## src/rtl/misc_v_pkg.sv

```systemverilog
// Shared MISC-V definitions: opcode field values and the sequencer state encoding.
// Both the multi-cycle sequencer and the per-instruction decode control unit use them.
package misc_v_pkg;

    localparam logic [2:0] OP_R    = 3'd0;
    localparam logic [2:0] OP_I    = 3'd1;
    localparam logic [2:0] OP_LW   = 3'd2;
    localparam logic [2:0] OP_SW   = 3'd3;
    localparam logic [2:0] OP_BEQ  = 3'd4;
    localparam logic [2:0] OP_BNE  = 3'd5;
    localparam logic [2:0] OP_JIN  = 3'd6;
    localparam logic [2:0] OP_JOUT = 3'd7;

    // Encodings 6 and 7 are named so the sequencer can recover from them explicitly.
    typedef enum logic [2:0] {
        ST_IDLE   = 3'd0,
        ST_FETCH  = 3'd1,
        ST_DECODE = 3'd2,
        ST_EXEC   = 3'd3,
        ST_MEM    = 3'd4,
        ST_WB     = 3'd5,
        ST_ILL6   = 3'd6,
        ST_ILL7   = 3'd7
    } state_t;

endpackage

```

## src/rtl/retire_counter.sv

```systemverilog
// Wrapping retired-instruction counter with synchronous reset and increment enable.
module retire_counter #(
    parameter int CNT_W = 16
) (
    input  logic             CLK,
    input  logic             reset,
    input  logic             inc,
    output logic [CNT_W-1:0] count
);

    always_ff @(posedge CLK) begin
        if (reset) begin
            count <= '0;
        end else if (inc) begin
            count <= count + CNT_W'(1);
        end
    end

endmodule

```

## src/rtl/multicycle_sequencer.sv

```systemverilog
// Multi-cycle FETCH/DECODE/EXEC/MEM/WB sequencer for the MISC-V datapath.
// Drives the per-cycle datapath enables and handshakes on the shared memory port.
module multicycle_sequencer
    import misc_v_pkg::*;
#(
    parameter int CNT_W   = 16,
    parameter int STATE_W = 3
) (
    input  logic               CLK,
    input  logic               reset,
    input  logic               run,
    input  logic [2:0]         opcode,
    input  logic               mem_ready,
    input  logic               branch_taken,
    output logic               pc_write,
    output logic               ir_write,
    output logic               mem_req,
    output logic               mem_we,
    output logic               mem_src,
    output logic               reg_write,
    output logic               alu_go,
    output logic               branch_eval,
    output logic               jump_out,
    output logic               retire,
    output logic               halted,
    output logic [STATE_W-1:0] state,
    output logic [CNT_W-1:0]   instr_count
);

    state_t     state_q, state_d;
    logic [2:0] op_q;

    always_ff @(posedge CLK) begin
        if (reset) begin
            state_q <= ST_IDLE;
            op_q    <= 3'd0;
        end else begin
            state_q <= state_d;
            if (state_q == ST_DECODE) begin
                op_q <= opcode;
            end
        end
    end

    // Memory handshake: mem_req/mem_we/mem_src are held stable from the first
    // request cycle until a cycle with mem_ready=1, which completes the access.
    always_comb begin
        state_d     = state_q;
        pc_write    = 1'b0;
        ir_write    = 1'b0;
        mem_req     = 1'b0;
        mem_we      = 1'b0;
        mem_src     = 1'b0;
        reg_write   = 1'b0;
        alu_go      = 1'b0;
        branch_eval = 1'b0;
        jump_out    = 1'b0;
        retire      = 1'b0;
        halted      = 1'b0;
        case (state_q)
            ST_IDLE: begin
                halted = 1'b1;
                if (run) state_d = ST_FETCH;
            end
            ST_FETCH: begin
                mem_req = 1'b1;
                if (mem_ready) begin
                    ir_write = 1'b1;
                    pc_write = 1'b1;
                    state_d  = ST_DECODE;
                end
            end
            ST_DECODE: state_d = ST_EXEC;
            ST_EXEC: begin
                alu_go = 1'b1;
                case (op_q)
                    OP_R, OP_I:    state_d = ST_WB;
                    OP_LW, OP_SW:  state_d = ST_MEM;
                    OP_BEQ, OP_BNE: begin
                        branch_eval = 1'b1;
                        pc_write    = branch_taken;
                        retire      = 1'b1;
                    end
                    OP_JIN: begin
                        pc_write = 1'b1;
                        retire   = 1'b1;
                    end
                    default: begin
                        pc_write = 1'b1;
                        jump_out = 1'b1;
                        retire   = 1'b1;
                    end
                endcase
            end
            ST_MEM: begin
                mem_req = 1'b1;
                mem_src = 1'b1;
                mem_we  = (op_q == OP_SW);
                if (mem_ready) begin
                    if (op_q == OP_SW) retire = 1'b1;
                    else               state_d = ST_WB;
                end
            end
            ST_WB: begin
                reg_write = 1'b1;
                retire    = 1'b1;
            end
            default: state_d = ST_IDLE;
        endcase
        // run is only honoured at instruction boundaries.
        if (retire) state_d = run ? ST_FETCH : ST_IDLE;
    end

    assign state = STATE_W'(state_q);

    retire_counter #(.CNT_W(CNT_W)) u_retire_counter (
        .CLK   (CLK),
        .reset (reset),
        .inc   (retire),
        .count (instr_count)
    );

endmodule
```

## config.mk

```make
export PLATFORM = asap7
export DESIGN_NAME = multicycle_sequencer
export DESIGN_NICKNAME = d
export VERILOG_FILES = /design/src/rtl/misc_v_pkg.sv /design/src/rtl/retire_counter.sv /design/src/rtl/multicycle_sequencer.sv
export SDC_FILE = /design/constraint.sdc
export NUM_CORES = 1
export LEC_CHECK = 0
export ABC_AREA = 1
export ABC_CLOCK_PERIOD_IN_PS = 656
export BUFFER_PORTS_ARGS = -buffer_cell BUFx2_ASAP7_75t_R
export CAP_MARGIN = 40
export CORE_ASPECT_RATIO = 1.2
export CORE_MARGIN = 0.5
export CORE_UTILIZATION = 59
export CORNER = TC
export DETAILED_ROUTE_END_ITERATION = 7
export PLACE_DENSITY = 0.86
export SYNTH_ARGS = -nofsm -noshare
export SYNTH_HDL_FRONTEND = slang
export SYNTH_SLANG_ARGS = --single-unit
```

## constraint.sdc

```tcl
# times in ps, capacitances in fF
create_clock -name CLK -period 656 [get_ports CLK]
set_input_delay 65.6 -clock CLK [delete_from_list [all_inputs] [get_ports CLK]]
set_output_delay 65.6 -clock CLK [all_outputs]
set_load 5 [all_outputs]
```

==> results of run 1 <==
## stage by stage
| step | hold WS (ps) | instance area (sq um) |
|---|---|---|
| floorplan | 67.4 | 22.1 |
| global placement | 71.2 | 25.5 |
| detailed placement | 71.9 | 25.5 |
| CTS | 31.2 | 25.8 |
| global route | 29.4 | 25.8 |
| finish | 32.4 | 25.8 |
## flip-flops by register name, summed over array words and instances (netlist names)
signal and flops:
op_q 3, u_retire_counter.count 16, state 3
## layout make-up
type | count | area share, %
repair buffers | 37 | 10.4
well taps | 48 | 5.42
inverters | 38 | 6.88
multi-input cells | 123 | 51.1
flip-flops and latches | 22 | 24.8
clock buffers | 4 | 1.30
## power breakdown
group	leakage, uW	switching, uW	internal (uW)
sequential	0.00483	4.23	44.0
clock	0.000341	12.6	7.51
combinational	0.0184	26.3	15.2
total	0.0236	43.1	66.7
## cell usage in the layout, fill, tap and decap left out
| cell type | Yosys | layout |
|---|---|---|
| NOR2x2 | 7 | 7 |
| NAND3x2 | 1 | 1 |
| OA21x2 | 13 | 13 |
| OAI21x1 | 6 | 6 |
| BUFx2 | 1 | 40 |
| AND2x2 | 6 | 6 |
| NAND2x1 | 17 | 17 |
| AND4x2 | 1 | 1 |
| BUFx4f | 0 | 1 |
| AO21x1 | 6 | 6 |
| OR2x2 | 1 | 1 |
| AOI211x1 | 2 | 2 |
| AOI21x1 | 12 | 12 |
| INVx4 | 1 | 1 |
| INVx2 | 1 | 1 |
| XOR2x2 | 5 | 5 |
| NAND2x2 | 3 | 3 |
| INVx5 | 1 | 1 |
| DFFHQNx1 | 22 | 22 |
| NAND3x1 | 2 | 2 |
| AND3x1 | 6 | 6 |
| NOR2x1 | 31 | 31 |
| INVx1 | 35 | 35 |
| AND4x1 | 1 | 1 |
| NOR3x1 | 3 | 3 |
## worst paths after layout
check | depth (start not counted) | slack [ps] | from | to
min | 2 | 32 | opcode[1] | op_q[1]
max reg2reg | 9 | 358 | state[2] | u_retire_counter.count[14]
min reg2reg | 2 | 70 | u_retire_counter.count[11] | u_retire_counter.count[11]
max | 7 | 268 | state[2] | retire
## kinds of logic (layout without fill, tap and decap cells)
group | after synthesis | after routing | synth area share (%)
AND/OR/NAND/NOR | 79 | 79 | 36.7
buffers and inverters | 43 | 79 | 11.3
flip-flops | 22 | 22 | 29.0
XOR/XNOR | 5 | 5 | 3.63
AO/OA/AOI/OAI | 39 | 39 | 19.4
## per-layer routing
layer	part of all wire, %	up-vias	global-route usage [%]
M7	0	-	0
M6	0	0	0
M5	3.8	0	3.82
M4	7.2	20	2.95
M3	52	67	19.7
M2	37	771	19.5
M1	-	648	-
==> results.ini, run 1 <==
[outcome]
status=completed

[placement]
pre_cts_slack_ps=330
placed_cells=268
dpl.hpwl_um=280
globalplace.congestion=0.530
io_buffers=37

[critical_path]
required_ps=590
cp_max_fo=17
cp_top_family=simple AND/OR/NAND/NOR gates
crit_arrival_ps=323
cp_common_cell=NOR2x2
crit_chain=INVx5 > NOR2x2 > NAND2x2 > NOR2x2 > NOR2x2 > NAND2x2 > BUFx2
critPathMaxStageDelay_ps=89
crit_slowest_cell=DFFHQNx1
cp-start-kind=flop
endpoint_kind=primary output
path_buf_inv=2
crit_type=flop to primary output

[clock_tree]
cts_hold_repair.buffers=0
clock_latency_ps=50
postCtsSetupBuffers=0
clock-sinks=22
htreeDepth=1
tritoncts=done
numCtsBuffers=3
clockBufferDepth=2
clkTransAtPathRegs_ps=41
cts_resized=0
cts_root_buf=BUFx2

[route]
drcViolationCount=0
drt_wl_total_um=345
wl_m3_um=179
wl_m2_um=127
drtPass1Iterations=2
wl_per_cell_um=1.27
vias=1506
dr_wl_m4_um=25
drt_iter0_markers=12
viasPerCell=5.54
ant_nets=0

[sta]
clock_skew_ps=5.24
timing.final.crit_share_pct=59.2
setup-tns-final_ps=0
relSlewSlack_pct=67.7
setup_violations=0
timing.fmax_mhz=2570
layout_min_cycle_time_ps=388
layout_setup_ws_ps=268
timing.final.max_slew_violations=0
hold_viol=0
grt_setup_unrepaired=false
worst_pin_slew_ps=103

[logic_synthesis]
synthTopCellsByArea=DFFHQNx1, NOR2x1, INVx1
syn_area_per_cell_sq_um=0.118
yosysSeqAreaShare_pct=29.0
syn_area_sq_um=22.1
synth_top_cell_by_area=DFFHQNx1
yosys_register_bits=22
ys.flop_type=DFFHQNx1
synth_nets=196
yosys-top-cells-count=INVx1, NOR2x1, DFFHQNx1
async_flop_share_pct=0
netlist.area_leader.share_pct=29.0
syn-instance-count=188
ys_warn_count=1
yosysMostFrequentCell=INVx1
synth_cell_types=27

[floorplanning]
dieArea_sq_um=50.8
die_y_um=7.71
num_rows=24
ioPinCount=38
core_area_sq_um=35.7
die_w_um=6.59
initial_core_util_pct=62.0

[global_route]
grt_max_degree=18
grt_pass1_vias=1547
grt_usage_pct=9.52
gr-total-overflow=0
grt_pass1_wl_um=614

[pwr]
p_total_uw=110
irDropWorstVdd_mv=1.39
power_density_nw_per_um2=4250
p_leak_uw=0.0236

[finish]
area_delta_synth_final_pct=16.8
register_area_sq_um=6.42
drive_gt1_share_pct=36.2
utilization_pct=72.4
final_cells=272
multiInputGateArea_sq_um=13.2
nets=233
diodes=0
fillers=199

[job]
maxCapViolCount=0

[min_path]
hold_class=input port to flop

No activity file was read; power rests on OpenSTA's default activity.
==> run 2: changes to the inputs <==
--- a/config.mk
+++ b/config.mk
@@ -6,15 +6,15 @@
 export NUM_CORES = 1
 export LEC_CHECK = 0
 export ABC_AREA = 1
-export ABC_CLOCK_PERIOD_IN_PS = 656
+export ABC_CLOCK_PERIOD_IN_PS = 355
 export BUFFER_PORTS_ARGS = -buffer_cell BUFx2_ASAP7_75t_R
 export CAP_MARGIN = 40
 export CORE_ASPECT_RATIO = 1.2
 export CORE_MARGIN = 0.5
-export CORE_UTILIZATION = 59
+export CORE_UTILIZATION = 50
 export CORNER = TC
 export DETAILED_ROUTE_END_ITERATION = 7
-export PLACE_DENSITY = 0.86
+export PLACE_DENSITY = 0.78
 export SYNTH_ARGS = -nofsm -noshare
 export SYNTH_HDL_FRONTEND = slang
 export SYNTH_SLANG_ARGS = --single-unit
==> constraint.sdc (replaced) <==
# times in ps, capacitances in fF
create_clock -name CLK -period 355 [get_ports CLK]
set_input_delay 35.5 -clock CLK [delete_from_list [all_inputs] [get_ports CLK]]
set_output_delay 35.5 -clock CLK [all_outputs]
set_load 5 [all_outputs]
==> run 2 against run 1 <==
  * Power is 86% higher
  * Via count rose by 1.7%
  * Highest routed layer unchanged
  * Non-clock buffer count up 3
  * Combinational power rose by 87%
  * Register-to-register slack got worse by 290 ps
  * Largest power group unchanged
  * First-iteration DRC count increased by 92%
==> results.ini, run 2 (synthesis gave the netlist of run 1 again) <==
[finish]
area_delta_synth_final_pct=18.5  ; was 16.8%
nets=236  ; was 233
drive_gt1_share_pct=37.9  ; was 36.2%
largest_reg_flops=16  ; unchanged
mostFrequentLayoutCells=BUFx2, INVx1, NOR2x1, DFFHQNx1, NAND2x1  ; unchanged
layout_commonest_cell=BUFx2  ; unchanged
final_cells=279  ; was 272
regMostFlops=u_retire_counter.count  ; unchanged
fillers=250  ; was 199
diodes=0  ; unchanged

[critical_path]
critPathMaxStageDelay_ps=84  ; was 89 ps
crit_slowest_cell=DFFHQNx2  ; was DFFHQNx1
endpoint_kind=primary output  ; unchanged
cp-start-kind=flop  ; unchanged
cp_max_fo=17  ; unchanged
crit_chain=INVx4 > AND3x1 > NOR2x2 > NAND2x2 > BUFx2  ; was INVx5 > NOR2x2 > NAND2x2 > NOR2x2 > NOR2x2 > NAND2x2 > BUFx2
crit_type=flop to primary output  ; unchanged
crit_arrival_ps=306  ; was 323 ps
required_ps=320  ; was 590 ps

[clock_tree]
htreeDepth=1  ; unchanged
clock-sinks=22  ; unchanged
numCtsBuffers=3  ; unchanged
tritoncts=done  ; unchanged
clkTransAtPathRegs_ps=41  ; about the same
clock_latency_ps=49  ; was 50 ps
cts_root_buf=BUFx2  ; unchanged
clockBufferDepth=2  ; unchanged

[job]
maxCapViolCount=0  ; unchanged

[global_route]
gr-total-overflow=0  ; unchanged
grt_usage_pct=8.02  ; was 9.52%
grt_max_degree=18  ; unchanged
grt_pass1_vias=1484  ; was 1,547
grt_pass1_wl_um=600  ; was 614 um

[pwr]
p_int_uw=124  ; was 66.7 uW
p_leak_uw=0.0240  ; was 0.0236 uW
irDropWorstVdd_mv=2.21  ; was 1.39 mV
seqPwrFrac_pct=43.7  ; was 43.9%
power_frac_clock_pct=18.3  ; about the same
switchingPower_uw=79.9  ; was 43.1 uW
power_frac_comb_pct=38.0  ; was 37.8%
netSwitchingFraction_pct=39.1  ; was 39.3%
power_density_nw_per_um2=7790  ; was 4250 nW/um^2

[placement]
io_buffers=37  ; unchanged
globalplace.congestion=0.563  ; was 0.530
placed_cells=272  ; was 268
dpl.hpwl_um=284  ; was 280 um

[min_path]
hold_class=input port to flop  ; unchanged

[sta]
timing.final.max_slew_violations=0  ; unchanged
setup-tns-final_ps=0  ; unchanged
timing.fmax_mhz=2930
setup_violations=0  ; unchanged
layout_min_cycle_time_ps=342
relSlewSlack_pct=67.4  ; was 67.7%
clock_skew_ps=5.10  ; was 5.24 ps
hold_viol=0  ; unchanged
worst_pin_slew_ps=104  ; was 103 ps
grt_setup_unrepaired=false  ; unchanged
timing.final.crit_share_pct=96.3
whs_ps=3.43  ; was 32.4 ps

[floorplanning]
core_area_sq_um=42.1  ; was 35.7 sq um
num_rows=26  ; was 24
ioPinCount=38  ; unchanged
dieArea_sq_um=58.6  ; was 50.8 sq um
die_y_um=8.29  ; was 7.71 um
die_w_um=7.07  ; was 6.59 um
initial_core_util_pct=52.6  ; was 62.0%

[route]
vias=1531  ; was 1,506
wl_per_cell_um=1.27  ; about the same
wl_m3_um=182  ; was 179 um
dr_wl_m4_um=20  ; was 25 um
viasPerCell=5.49  ; was 5.54
drtPass1Iterations=2  ; unchanged
drt_wl_total_um=354  ; was 345 um
drcViolationCount=0  ; unchanged
drt_iter0_markers=23  ; was 12
wl_m2_um=137  ; was 127 um
dr.max_layer_used=M5  ; unchanged
ant_nets=0  ; unchanged

[outcome]
status=completed  ; unchanged

## run 2: cell types whose count changed in the layout (fill, tap and decap cells not counted)
cell | previous run | this run
BUFx3 | 0 | 1
DFFHQNx1 | 22 | 20
DFFHQNx2 | 0 | 2
BUFx2 | 40 | 42
## run 2: worst max-delay path: cells and delay by family (launching register included)
| family | cells | cell delay, ps |
|---|---|---|
| buffers and inverters | 2 | 63 |
| DFF | 1 | 84 |
| and+or+nand+nor | 3 | 107 |
## run 2: area by class of cell
cell class / count / area, sq um / share of cell area (%)
Multi-Input combinational cell: 123 / 13.2 / 50.4
Sequential cell: 22 / 6.44 / 24.6
Timing Repair Buffer: 40 / 2.93 / 11.2
Inverter: 38 / 1.78 / 6.79
Tap cell: 52 / 1.52 / 5.78
Clock buffer: 4 / 0.335 / 1.28
## run 2: path summary, 6_finish.rpt
path	slack [ps]	end	cells past startpoint	start
worst min-delay path	3	op_q[0]	2	opcode[0]
worst max-delay path	13	retire	5	state[0]
worst max register to register	66	u_retire_counter.count[12]	8	state[1]
worst min register to register	70	u_retire_counter.count[9]	2	u_retire_counter.count[9]
## run 2: power groups by stage
stage / Sequential [uW] / Combinational [uW] / Clock, uW
finish: 89.3 / 77.6 / 37.3
global route: 89.7 / 80.7 / 39.4
CTS: 89.3 / 76.8 / 38.0
detailed placement: 92.7 / 76.6 / 0
global placement: 92.8 / 76.4 / 0
floorplan: 92.2 / 63.0 / 0
## run 2: repair_timing
| item | 4_1_cts | 5_1_grt |
|---|---|---|
| endpoints found under the hold margin | 0 | 2 |
| hold buffers | 0 | 2 |
| pin swaps | 0 | 0 |
| cloned | 0 | 0 |
| resized for setup | 1 | 1 |
| setup buffers | 0 | 1 |
| setup endpoints to repair | 1 | 1 |
## run 2: stage by stage
| step | setup slack [ps] | power, uW | area [sq um] | utilization (%) |
|---|---|---|---|---|
| 2_1_floorplan | 75.4 | 155 | 22.1 | - |
| 3_3_place_gp | 62.6 | 169 | 25.6 | 60.9 |
| 3_5_place_dp | 54.7 | 169 | 25.6 | 60.9 |
| 4_1_cts | 7.23 | 204 | 26.0 | 61.7 |
| 5_1_grt | 2.91 | 210 | 26.2 | 62.3 |
| 6_report | 13.2 | 204 | 26.2 | 62.3 |
## run 2: per-layer routing
| metal | track usage [%] | vias up |
|---|---|---|
| M7 | 0 | - |
| M6 | 0 | 0 |
| M1 | - | 654 |
| M4 | 2.16 | 20 |
| M3 | 16.5 | 61 |
| M5 | 3.19 | 0 |
| M2 | 17.0 | 796 |
==> run 3: changes to the inputs <==
--- a/config.mk
+++ b/config.mk
@@ -7,14 +7,15 @@
 export LEC_CHECK = 0
 export ABC_AREA = 1
 export ABC_CLOCK_PERIOD_IN_PS = 355
-export BUFFER_PORTS_ARGS = -buffer_cell BUFx2_ASAP7_75t_R
 export CAP_MARGIN = 40
 export CORE_ASPECT_RATIO = 1.2
 export CORE_MARGIN = 0.5
-export CORE_UTILIZATION = 50
+export CORE_UTILIZATION = 56
 export CORNER = TC
 export DETAILED_ROUTE_END_ITERATION = 7
-export PLACE_DENSITY = 0.78
+export DONT_BUFFER_PORTS = 1
+export HOLD_SLACK_MARGIN = 10.0
+export PLACE_DENSITY = 0.77
 export SYNTH_ARGS = -nofsm -noshare
 export SYNTH_HDL_FRONTEND = slang
 export SYNTH_SLANG_ARGS = --single-unit
==> run 3 against run 2 <==
  * Power fell by 3.0%
  * Largest power group unchanged
  * Hold slack better by 8.4 ps
  * Non-clock buffer count down 27
  * Worst setup slack improved by 4.9 ps
  * First-iteration DRC count fell by 48%
  * Cell count decreased by 10%
  * Critical endpoint unchanged
==> results.ini, run 3 (synthesis gave the netlist of run 1 again) <==
[floorplanning]
initial_core_util_pct=57.8  ; was 52.6%
ioPinCount=38  ; unchanged
core_area_sq_um=38.3  ; was 42.1 sq um
dieArea_sq_um=53.1  ; was 58.6 sq um
die_w_um=6.74  ; was 7.07 um
die_y_um=7.88  ; was 8.29 um
num_rows=25  ; was 26

[clock_tree]
clkTransAtPathRegs_ps=40  ; was 41 ps
cts_root_buf=BUFx2  ; unchanged
clock_latency_ps=49  ; about the same
postCtsSetupBuffers=0  ; unchanged
numCtsBuffers=3  ; unchanged
htreeDepth=1  ; unchanged
cts_resized=0  ; was 1
clockBufferDepth=2  ; unchanged
tritoncts=done  ; unchanged
clock-sinks=22  ; unchanged
cts_hold_repair.buffers=10  ; was 0

[finish]
mostFrequentLayoutCells=INVx1, NOR2x1, DFFHQNx1, NAND2x1  ; was BUFx2, INVx1, NOR2x1, DFFHQNx1, NAND2x1
nets=209  ; was 236
multiInputGateArea_sq_um=13.2  ; unchanged
final_cells=250  ; was 279
layout_commonest_cell=INVx1  ; was BUFx2
area_delta_synth_final_pct=9.62  ; was 18.5%
regMostFlops=u_retire_counter.count  ; unchanged
drive_gt1_share_pct=28.5  ; was 37.9%
register_area_sq_um=6.42  ; was 6.44 sq um
fillers=215  ; was 250
largest_reg_flops=16  ; unchanged
diodes=0  ; unchanged

[global_route]
grt_pass1_wl_um=616  ; was 600 um
gr-total-overflow=0  ; unchanged
grtUsagem2_pct=18.5  ; was 17.0%
m4_usage_pct=2.99  ; was 2.16%
grt_max_degree=14  ; was 18
grt-busiest-layer=M3  ; was M2
grt_pass1_vias=1524  ; was 1,484
use_m3_pct=19.8  ; was 16.5%
grt_usage_pct=9.17  ; was 8.02%

[sta]
setup-tns-final_ps=0  ; unchanged
hold_viol=0  ; unchanged
layout_setup_ws_ps=18.0  ; was 13.2 ps
grt_setup_unrepaired=false  ; unchanged
layout_min_cycle_time_ps=337  ; was 342 ps
worst_pin_slew_ps=101  ; was 104 ps
timing.fmax_mhz=2970  ; was 2930 MHz
timing.final.crit_share_pct=94.9  ; was 96.3%
timing.final.max_slew_violations=0  ; unchanged
relSlewSlack_pct=68.5  ; was 67.4%
setup_violations=0  ; unchanged
clock_skew_ps=5.25  ; was 5.10 ps

[placement]
io_buffers=0  ; was 37
pre_cts_slack_ps=58.9  ; was 54.7 ps
placed_cells=236  ; was 272
dpl.hpwl_um=288  ; was 284 um
globalplace.congestion=0.535  ; was 0.563

[min_path]
hold_class=input port to flop  ; unchanged

[route]
viasPerCell=5.75  ; was 5.49
vias=1437  ; was 1,531
drt_wl_total_um=357  ; was 354 um
drt_iter0_markers=12  ; was 23
drtPass1Iterations=3  ; was 2
drcViolationCount=0  ; unchanged
ant_nets=0  ; unchanged
wl_per_cell_um=1.43  ; was 1.27 um

[job]
maxCapViolCount=0  ; unchanged

[critical_path]
crit_type=flop to primary output  ; unchanged
critPathMaxStageDelay_ps=89  ; was 84 ps
required_ps=320  ; about the same
path_buf_inv=2  ; unchanged
cp_max_fo=13  ; was 17
endpoint_kind=primary output  ; unchanged
cp-start-kind=flop  ; unchanged
cp_top_family=simple AND/OR/NAND/NOR gates  ; unchanged
crit_chain=INVx5 > NOR2x2 > NAND2x2 > NOR2x2 > NOR2x2 > NAND2x2 > BUFx6f  ; was INVx4 > AND3x1 > NOR2x2 > NAND2x2 > BUFx2
crit_arrival_ps=301  ; was 306 ps
cp_common_cell=NOR2x2
crit_slowest_cell=DFFHQNx1  ; was DFFHQNx2

[outcome]
status=completed  ; unchanged

[pwr]
power_density_nw_per_um2=8170  ; was 7790 nW/um^2
p_leak_uw=0.0210  ; was 0.0240 uW
irDropWorstVdd_mv=2.92  ; was 2.21 mV

run 3: final timing paths:
path                                                 start  slack [ps]                    endpoint  cells past startpoint
worst max-delay path                              state[2]          18                      retire                      7
worst min-delay path                                 reset          12   u_retire_counter.count[7]                      2
worst max register to register                    state[2]          53   u_retire_counter.count[9]                      9
worst min register to register  u_retire_counter.count[11]          71  u_retire_counter.count[11]                      2
run 3: layout make-up:
| class | count | share of cell area [%] |
|---|---|---|
| Multi-Input combinational cell | 123 | 54.5 |
| Sequential cell | 22 | 26.5 |
| Tap cell | 50 | 6.01 |
| Inverter | 38 | 7.34 |
| Timing Repair Buffer | 13 | 4.33 |
| Clock buffer | 4 | 1.38 |
run 3: where the power goes:
part	total [uW]	internal (uW)	switching [uW]	leakage (uW)
combinational	71.8	24.8	47.0	0.0158
clock	36.9	13.9	23.0	0.000341
sequential	89.5	81.3	8.19	0.00483
run 3: layer usage:
| layer | routed length (um) | share of wire [%] | vias to the layer above |
|---|---|---|---|
| M7 | 0 | 0 | - |
| M6 | 0 | 0 | 0 |
| M5 | 13 | 3.6 | 0 |
| M4 | 29 | 8.1 | 20 |
| M3 | 185 | 52 | 70 |
| M2 | 128 | 36 | 747 |
| M1 | - | - | 600 |
run 3: per-stage QoR:
step	total power, uW	area, sq um	util (%)	hold slack (ps)
2_1_floorplan	155	22.1	-	44.5
3_3_place_gp	159	23.2	60.6	32.0
3_5_place_dp	160	23.2	60.6	32.6
4_1_cts	198	24.2	63.4	12.3
5_1_grt	203	24.2	63.4	13.7
6_report	198	24.2	63.4	11.9
